===== config.mk =====
export PLATFORM = asap7
export DESIGN_NAME = spi_mstr_arb
export DESIGN_NICKNAME = d
export VERILOG_FILES = /design/src/rtl/spi_mstr_arb.sv
export SDC_FILE = /design/constraint.sdc
export NUM_CORES = 1
export LEC_CHECK = 0
export BUFFER_PORTS_ARGS = -buffer_cell BUFx4_ASAP7_75t_R
export CAP_MARGIN = 15
export CORE_MARGIN = 2
export CORE_UTILIZATION = 55
export CORNER = BC
export CTS_BUF_LIST = BUFx8_ASAP7_75t_R BUFx16f_ASAP7_75t_R
export DETAILED_ROUTE_END_ITERATION = 10
export PLACE_DENSITY = 0.8
export SLEW_MARGIN = 20
export SYNTH_ARGS = -nofsm -noshare
export SYNTH_HDL_FRONTEND = slang
export SYNTH_SLANG_ARGS = --single-unit

===== constraint.sdc =====
# times in ps, capacitances in fF
create_clock -name clk -period 210 [get_ports clk]
set_input_delay 10.5 -clock clk [delete_from_list [all_inputs] [get_ports clk]]
set_output_delay 10.5 -clock clk [all_outputs]
set_load 3 [all_outputs]

===== src/rtl/spi_mstr_arb.sv =====
// rtl/spi_mstr_arb.sv - round-robin arbiter sharing one 16-bit SPI master between two ports
// Optional BUSY watchdog enabled by defining SPI_ARB_WDOG_EN.
module spi_mstr_arb #(
  parameter int LOCK_WIN = 8,
  parameter int WDOG_CYC = 1023
) (
  input  logic        clk,
  input  logic        rst_n,
  input  logic        req0,
  input  logic        lock0,
  input  logic [15:0] cmd0,
  output logic        done0,
  input  logic        req1,
  input  logic        lock1,
  input  logic [15:0] cmd1,
  output logic        done1,
  output logic [15:0] rd_data,
  output logic        spi_wrt,
  output logic [15:0] spi_cmd,
  input  logic        spi_done,
  input  logic [15:0] spi_rd_data,
  output logic        sel,
  output logic        err
);

  localparam int HW = $clog2(LOCK_WIN + 1);

  typedef enum logic [1:0] {IDLE, LAUNCH, BUSY, HOLD} state_t;

  state_t        state, state_nxt;
  logic          pend0, pend1, lockbuf0, lockbuf1;
  logic [15:0]   cmdbuf0, cmdbuf1;
  logic          rr_ptr, rr_nxt;
  logic          owner, owner_nxt;
  logic          cur_lock, cur_lock_nxt;
  logic [HW-1:0] hold_cnt, hold_nxt;
  logic          clr0, clr1;
  logic          sel_nxt, spi_wrt_nxt, done0_nxt, done1_nxt, err_nxt;
  logic [15:0]   spi_cmd_nxt, rd_nxt;
  logic          own_pend, own_lockbuf;
  logic [15:0]   own_cmdbuf;

  assign own_pend    = owner ? pend1 : pend0;
  assign own_lockbuf = owner ? lockbuf1 : lockbuf0;
  assign own_cmdbuf  = owner ? cmdbuf1 : cmdbuf0;

`ifdef SPI_ARB_WDOG_EN
  localparam int WW = $clog2(WDOG_CYC + 1);
  logic [WW-1:0] wd_cnt, wd_nxt;
`else
  logic [31:0] unused_wdog_cyc;
  assign unused_wdog_cyc = WDOG_CYC;
`endif

  always_comb begin
    state_nxt    = state;
    rr_nxt       = rr_ptr;
    owner_nxt    = owner;
    cur_lock_nxt = cur_lock;
    hold_nxt     = hold_cnt;
    clr0         = 1'b0;
    clr1         = 1'b0;
    sel_nxt      = sel;
    spi_wrt_nxt  = 1'b0;
    spi_cmd_nxt  = spi_cmd;
    done0_nxt    = 1'b0;
    done1_nxt    = 1'b0;
    err_nxt      = 1'b0;
    rd_nxt       = rd_data;
`ifdef SPI_ARB_WDOG_EN
    wd_nxt       = wd_cnt;
`endif
    case (state)
      IDLE: begin
        if (pend0 && (!pend1 || !rr_ptr)) begin
          owner_nxt    = 1'b0;
          sel_nxt      = 1'b0;
          clr0         = 1'b1;
          cur_lock_nxt = lockbuf0;
          spi_cmd_nxt  = cmdbuf0;
          spi_wrt_nxt  = 1'b1;
          state_nxt    = LAUNCH;
        end else if (pend1) begin
          owner_nxt    = 1'b1;
          sel_nxt      = 1'b1;
          clr1         = 1'b1;
          cur_lock_nxt = lockbuf1;
          spi_cmd_nxt  = cmdbuf1;
          spi_wrt_nxt  = 1'b1;
          state_nxt    = LAUNCH;
        end
      end
      LAUNCH: begin
        state_nxt = BUSY;
`ifdef SPI_ARB_WDOG_EN
        wd_nxt    = '0;
`endif
      end
      BUSY: begin
        if (spi_done) begin
          rd_nxt    = spi_rd_data;
          done0_nxt = ~owner;
          done1_nxt = owner;
          if (cur_lock) begin
            hold_nxt  = HW'(LOCK_WIN);
            state_nxt = HOLD;
          end else begin
            rr_nxt    = ~owner;
            state_nxt = IDLE;
          end
        end
`ifdef SPI_ARB_WDOG_EN
        else if (wd_cnt == WW'(WDOG_CYC - 1)) begin
          rd_nxt       = 16'hFFFF;
          done0_nxt    = ~owner;
          done1_nxt    = owner;
          err_nxt      = 1'b1;
          cur_lock_nxt = 1'b0;
          rr_nxt       = ~owner;
          state_nxt    = IDLE;
        end else begin
          wd_nxt = wd_cnt + WW'(1);
        end
`endif
      end
      HOLD: begin
        // Only the owner may re-enter; the other port waits out the window.
        if (own_pend) begin
          clr0         = ~owner;
          clr1         = owner;
          cur_lock_nxt = own_lockbuf;
          spi_cmd_nxt  = own_cmdbuf;
          spi_wrt_nxt  = 1'b1;
          state_nxt    = LAUNCH;
        end else if (hold_cnt <= HW'(1)) begin
          hold_nxt  = '0;
          rr_nxt    = ~owner;
          state_nxt = IDLE;
        end else begin
          hold_nxt = hold_cnt - HW'(1);
        end
      end
      default: state_nxt = IDLE;
    endcase
  end

  always_ff @(posedge clk or negedge rst_n) begin
    if (!rst_n) begin
      state    <= IDLE;
      pend0    <= 1'b0;
      pend1    <= 1'b0;
      lockbuf0 <= 1'b0;
      lockbuf1 <= 1'b0;
      cmdbuf0  <= 16'h0000;
      cmdbuf1  <= 16'h0000;
      rr_ptr   <= 1'b0;
      owner    <= 1'b0;
      cur_lock <= 1'b0;
      hold_cnt <= '0;
      sel      <= 1'b0;
      spi_wrt  <= 1'b0;
      spi_cmd  <= 16'h0000;
      done0    <= 1'b0;
      done1    <= 1'b0;
      err      <= 1'b0;
      rd_data  <= 16'h0000;
    end else begin
      state    <= state_nxt;
      rr_ptr   <= rr_nxt;
      owner    <= owner_nxt;
      cur_lock <= cur_lock_nxt;
      hold_cnt <= hold_nxt;
      sel      <= sel_nxt;
      spi_wrt  <= spi_wrt_nxt;
      spi_cmd  <= spi_cmd_nxt;
      done0    <= done0_nxt;
      done1    <= done1_nxt;
      err      <= err_nxt;
      rd_data  <= rd_nxt;
      // A request arriving while its port is already pending is dropped.
      if (req0 && !pend0) begin
        pend0    <= 1'b1;
        cmdbuf0  <= cmd0;
        lockbuf0 <= lock0;
      end else if (clr0) begin
        pend0 <= 1'b0;
      end
      if (req1 && !pend1) begin
        pend1    <= 1'b1;
        cmdbuf1  <= cmd1;
        lockbuf1 <= lock1;
      end else if (clr1) begin
        pend1 <= 1'b0;
      end
    end
  end

`ifdef SPI_ARB_WDOG_EN
  always_ff @(posedge clk or negedge rst_n) begin
    if (!rst_n) wd_cnt <= '0;
    else        wd_cnt <= wd_nxt;
  end
`endif

endmodule


## Word level (Yosys, flattened, before mapping)

Index checks and enable logic that the tools add are counted.

- Input port bits: 55
- ROM bits: 0
- Output and inout bits: 37
- Latch bits: 0
- Memories kept: 0
- Bits in registers: 80
- Logic and storage cells: 97
- Bits in writable memories: 0

- Equality and inequality tests: 11
- Bitwise gates (word level): 1
- Multiply operators: 0
- Order comparisons: 1
- Shift-type cells: 0
- Multiplexer cells: 48
- Reduce and logical (&&, ||, !) cells: 19
- Div/mod/pow operators: 0
- $add $sub $neg: 1

Operator list:

| cell | count |
|---|---|
| two-way mux 16 bit | 4 |
| one-hot mux 16 bit (2 select lines) | 1 |
| two-way mux 1 bit | 26 |
| two-way mux 4 bit | 4 |
| two-way mux 2 bit | 6 |
| != test 2 bit (second input constant) | 6 |
| one-hot mux 1 bit (2 select lines) | 5 |
| nonzero test 2 bit | 5 |
| one-hot mux 2 bit (4 select lines) | 1 |
| one-hot mux 4 bit (2 select lines) | 1 |
| != test 3 bit (second input constant) | 2 |
| AND reduction 3 bit | 2 |
| AND reduction 5 bit | 1 |
| equality test 2 bit (second input constant) | 2 |
| less-or-equal comparator 4 x 1 -> 1 bit (second input constant) | 1 |
| AND reduction 2 bit | 2 |
| AND reduction 4 bit | 1 |
| subtractor 4 x 1 -> 4 bit (second input constant) | 1 |
| logical AND 1 bit | 3 |
| zero test 1 bit | 3 |
| equality test 2 x 1 -> 1 bit (second input constant) | 1 |
| zero test 2 bit | 1 |
| logical OR 1 bit | 1 |
| inverter 1 bit | 1 |

## Depth between registers and ports, before layout

- Depth after elaboration: 7
- Gate-level depth with buffers: 7
- Mapped depth without buffers: 4

## Worst setup path before layout

No wires, ideal clock.

- Path type: flip-flop to flip-flop
- Start point: reg state[0]
- End point: reg cur_lock
- Library setup time: 14.6 ps
- Setup slack: 29.2 ps
- Clock period less this slack: 180.8 ps
- Data required time: 195.4 ps
- Arrival: 166.2 ps
- Buffers on the path: 3
- Stages on the path, launching flop included: 8
- Cells stage by stage: DFFASRHQNx1 > BUFx6f > OR2x2 > OA21x2 > BUFx6f > OAI21x1 > BUFx6f > AO21x2

- Cells in the longest elaborated chain, start to end: 3
- Elaborated cells between the ends (all ways): 7
- Classes of those cells: 3 x eq/ne; 1 x mux; 3 x reduce/logical

RTL lines:

| element | line | RTL |
|---|---|---|
| from (decl) | 30 | `state_t state, state_nxt;` |
| from (signal assigned) | 168 | `state <= state_nxt;` |
| equality test 2 bit / zero test 2 bit (equally long branches) | 73 | `case (state)` |
| != test 2 bit (no line), or another cell as far along | n/a |  |
| AND reduction 3 bit (no line) | n/a |  |
| to (signal assigned) | 171 | `cur_lock <= cur_lock_nxt;` |
| to (decl) | 35 | `logic cur_lock, cur_lock_nxt;` |

Parallel ways exist; a longest one is shown, timed or not.
A chain may end at the register's enable or synchronous reset.

## Worst setup path in the final report

- Start point: reg state[1]
- End point: reg rd_data[11]

- Cells in the longest elaborated chain, start to end: 2

RTL lines:

| element | line | RTL |
|---|---|---|
| equality test 2 bit | 73 |  |
| AND reduction 2 bit (no line) | n/a |  |
| to (signal assigned) | 179 | `rd_data <= rd_nxt;` |
| to (decl) | 17 | `output logic [15:0] rd_data,` |

Every way passes these cells.

==> run metrics <==
# IOs 92; critical path launch point type flop; Clock Skew 2.363 ps; shortest clock period the worst path allows after layout 197.8 ps; Pint 2.411 mW; Initial Util 0.5651; Synth Cell Area 63.31 sq um; main area contributors after synthesis DFFASRHQNx1_ASAP7_75t_R 48%, AO21x1_ASAP7_75t_R 11%, NOR2x1_ASAP7_75t_R 7.0%; DRC violation count after routing 0; cell taking the most area after synthesis DFFASRHQNx1_ASAP7_75t_R; H-Tree Level Count 3; number of buffers on the longest clock path 2; Detailed Routing Iterations Pass 1 4; insertion delay to the later sink of the worst-skew pair 41 ps; setup repair after global routing missed its margin false; Post-layout nets 758; Iteration-0 DRC Markers 134; Max Freq 5.057 GHz; Hold Fails Final Rpt 5; pwr dens 45870 mW/mm^2; Die Outline Area 216.9 sq um; first-pass GRT wire length 2.341 mm; Setup violations, final 0; leftover overflow at the end of global routing 0; number of global-route vias before repair 4686; floorplan row count 39; utilization after layout 0.7700; pin count of the biggest net entering global routing 81; transition time at the pin with the least slew margin 224.4 ps; per-instance average area after synthesis 0.1439 sq um; floorplan die width 14.73 um; switching part of the total 0.3906; Clk pwr share 0.107; clk slew on worst S/H paths 14 ps; routability congestion estimate 0.5501; pre-CTS setup slack 18.52 ps; min setup slack post-route 12.24 ps; routed wire length 1.467 mm; share of layout cells above drive strength 1 0.4322; Data arrival, critical path 234 ps; Clock Tree Root BUFx8_ASAP7_75t_R; PostCTS Resize Cnt 0; half-perimeter wire length after placement 991.2 um; endpoint required time on the critical path 246 ps; height of the die 14.73 um; number of diodes added for antenna fixing 0; synthesized instance count 440; cell types with the highest counts after synthesis 81 x AO21x1_ASAP7_75t_R, 80 x DFFASRHQNx1_ASAP7_75t_R, 51 x NOR2x1_ASAP7_75t_R; crit share post-route 0.9417; clock net sink count 80; max cap viols 0; total number of vias 5196; synth unique cells 28; Setup crit start state[1]$_DFFE_PN0P_; CTS tree built; average detailed-routed wire length per instance 1.866 um; sequential power share 0.311; Async S/R FF share, synth 1.000; hold slack final -6.818 ps; failing checks hold timing; NetSw 1.545 mW; setup total negative slack 0 ps; top fanout value on the critical path 32; Primary FF master, synth DFFASRHQNx1_ASAP7_75t_R; number of port buffers 90; Leak 41.19 nW; overall power of the completed layout 3.956 mW; TritonCTS Buffers 9; RR Startpoint state[1]$_DFFE_PN0P_; flip-flop and latch count after synthesis 80; Max IR drop VDD 0.02265 V; Slowest cell on crit path DFFASRHQNx1_ASAP7_75t_R; warnings from Yosys 1; status finished, violations left; Syn-to-layout area delta 36.25%; worst hold-check path type input pin to async pin; sequential area share after synthesis 0.4790; Final ANT Viol Nets 0; logic gate share of total power 0.582; critical setup path kind flop to flop; Core Region 112.0 sq um; average vias per placed instance 6.611; share of the synthesized area in the top cell type 0.4790; max incr delay on CP 58 ps; count leader, synth AO21x1_ASAP7_75t_R; Slew Limit Headroom 0.2989; Overall Global Routing Usage 0.08186; Slew Viols, Final 0; series of cell instances along the critical path BUFx3, INVx1, AND3x1, BUFx6f, NOR2x1, AO21x1; Setup crit end kind flop
-- worst max-delay path, delay by kind of cell, from the launching register on --
family,cells,cell delay (ps)
buf+inv,3,68
flops,1,58
simple gates,2,41
compound gates,1,18
-- final timing paths --
check	to	slack [ps]	cells past startpoint
max in group asynchronous	cmdbuf0[11]$_DFFE_PN0P_	148	2
worst min-delay path	hold_cnt[2]$_DFFE_PN0P_	-7	2
worst max-delay path	rd_data[11]$_DFFE_PN0P_	12	6
worst max register to register	rd_data[11]$_DFFE_PN0P_	12	6
worst min register to register	hold_cnt[3]$_DFFE_PN0P_	49	2
min in group clk	done1$_DFF_PN0_	6	3
-- cell usage in the layout, fill, tap and decap left out, types with 3 or more instances in the layout --
master                   Yosys  layout
BUFx3_ASAP7_75t_R            6      12
AND3x1_ASAP7_75t_R           4       4
OA211x2_ASAP7_75t_R         35      35
BUFx8_ASAP7_75t_R            0       9
OR4x1_ASAP7_75t_R            3       3
AOI211x1_ASAP7_75t_R        17      17
BUFx6f_ASAP7_75t_R           6       4
AND4x1_ASAP7_75t_R          18      18
INVx3_ASAP7_75t_R            0       3
NAND2x1_ASAP7_75t_R          5       5
AO21x2_ASAP7_75t_R          10      10
OA21x2_ASAP7_75t_R           6       6
DFFASRHQNx1_ASAP7_75t_R     80      80
TIEHIx1_ASAP7_75t_R          1      80
AOI21x1_ASAP7_75t_R          3       3
AND2x2_ASAP7_75t_R          29      29
INVx1_ASAP7_75t_R           47      48
AO21x1_ASAP7_75t_R          81      81
BUFx4_ASAP7_75t_R            0      90
BUFx2_ASAP7_75t_R           23     102
NOR2x1_ASAP7_75t_R          51      51
-- stage by stage --
| step | instance area, sq um | std cells |
|---|---|---|
| after floorplan | 66.76 | 519 |
| after global placement | 76.78 | 668 |
| after detailed placement | 76.78 | 668 |
| after CTS | 86.26 | 786 |
| after global routing | 86.26 | 786 |
| final | 86.26 | 786 |
-- power by group through the flow --
stage	Combinational, mW	Clock (mW)	Sequential [mW]
global placement	2.22	0	1.23
CTS	2.30	0.423	1.23
global route	2.41	0.441	1.24
detailed placement	2.24	0	1.24
finish	2.30	0.422	1.23
floorplan	1.89	0	1.20
-- metal layers --
layer  GRT usage  routed length (um)  vias to the layer above  share of wire
M1             -                   -                     1955              -
M2        0.1903                 545                     2819           0.37
M3        0.1605                 701                      383           0.48
M4       0.02533                 175                       39           0.12
M5       0.02536                  44                        0          0.030
M6             0                   0                        0              0
M7             0                   0                        -              0
-- kinds of logic (layout without fill, tap and decap cells) --
family | Yosys count | after routing | share of synthesized area
simple gates | 117 | 117 | 0.1690
buf+inv | 82 | 271 | 0.08107
compound gates | 159 | 159 | 0.2695
flops | 80 | 80 | 0.4790
other cells | 2 | 81 | 0.001382
-- final cells by class --
| class | count | area, sq um |
|---|---|---|
| repair buffers | 208 | 18.25 |
| clock buffers | 9 | 1.575 |
| tie cells | 81 | 3.543 |
| clock inverters | 7 | 0.4666 |
| multi-input cells | 276 | 27.76 |
| well taps | 78 | 2.274 |
| inverters | 47 | 2.056 |
| fillers | 518 | 25.76 |
| flip-flops and latches | 80 | 30.33 |
-- state kept, by name, summed over array words and instances (netlist names), 2 cells and up --
register	flops
cmdbuf0	16
cmdbuf1	16
hold_cnt	4
rd_data	16
spi_cmd	16
state	2
-- what timing repair did --
action,in CTS,in global routing
hold endpoints to repair,51,0
hold buffers,102,0
setup buffers,0,0
Note: power is estimated with default switching activity, not from simulation.
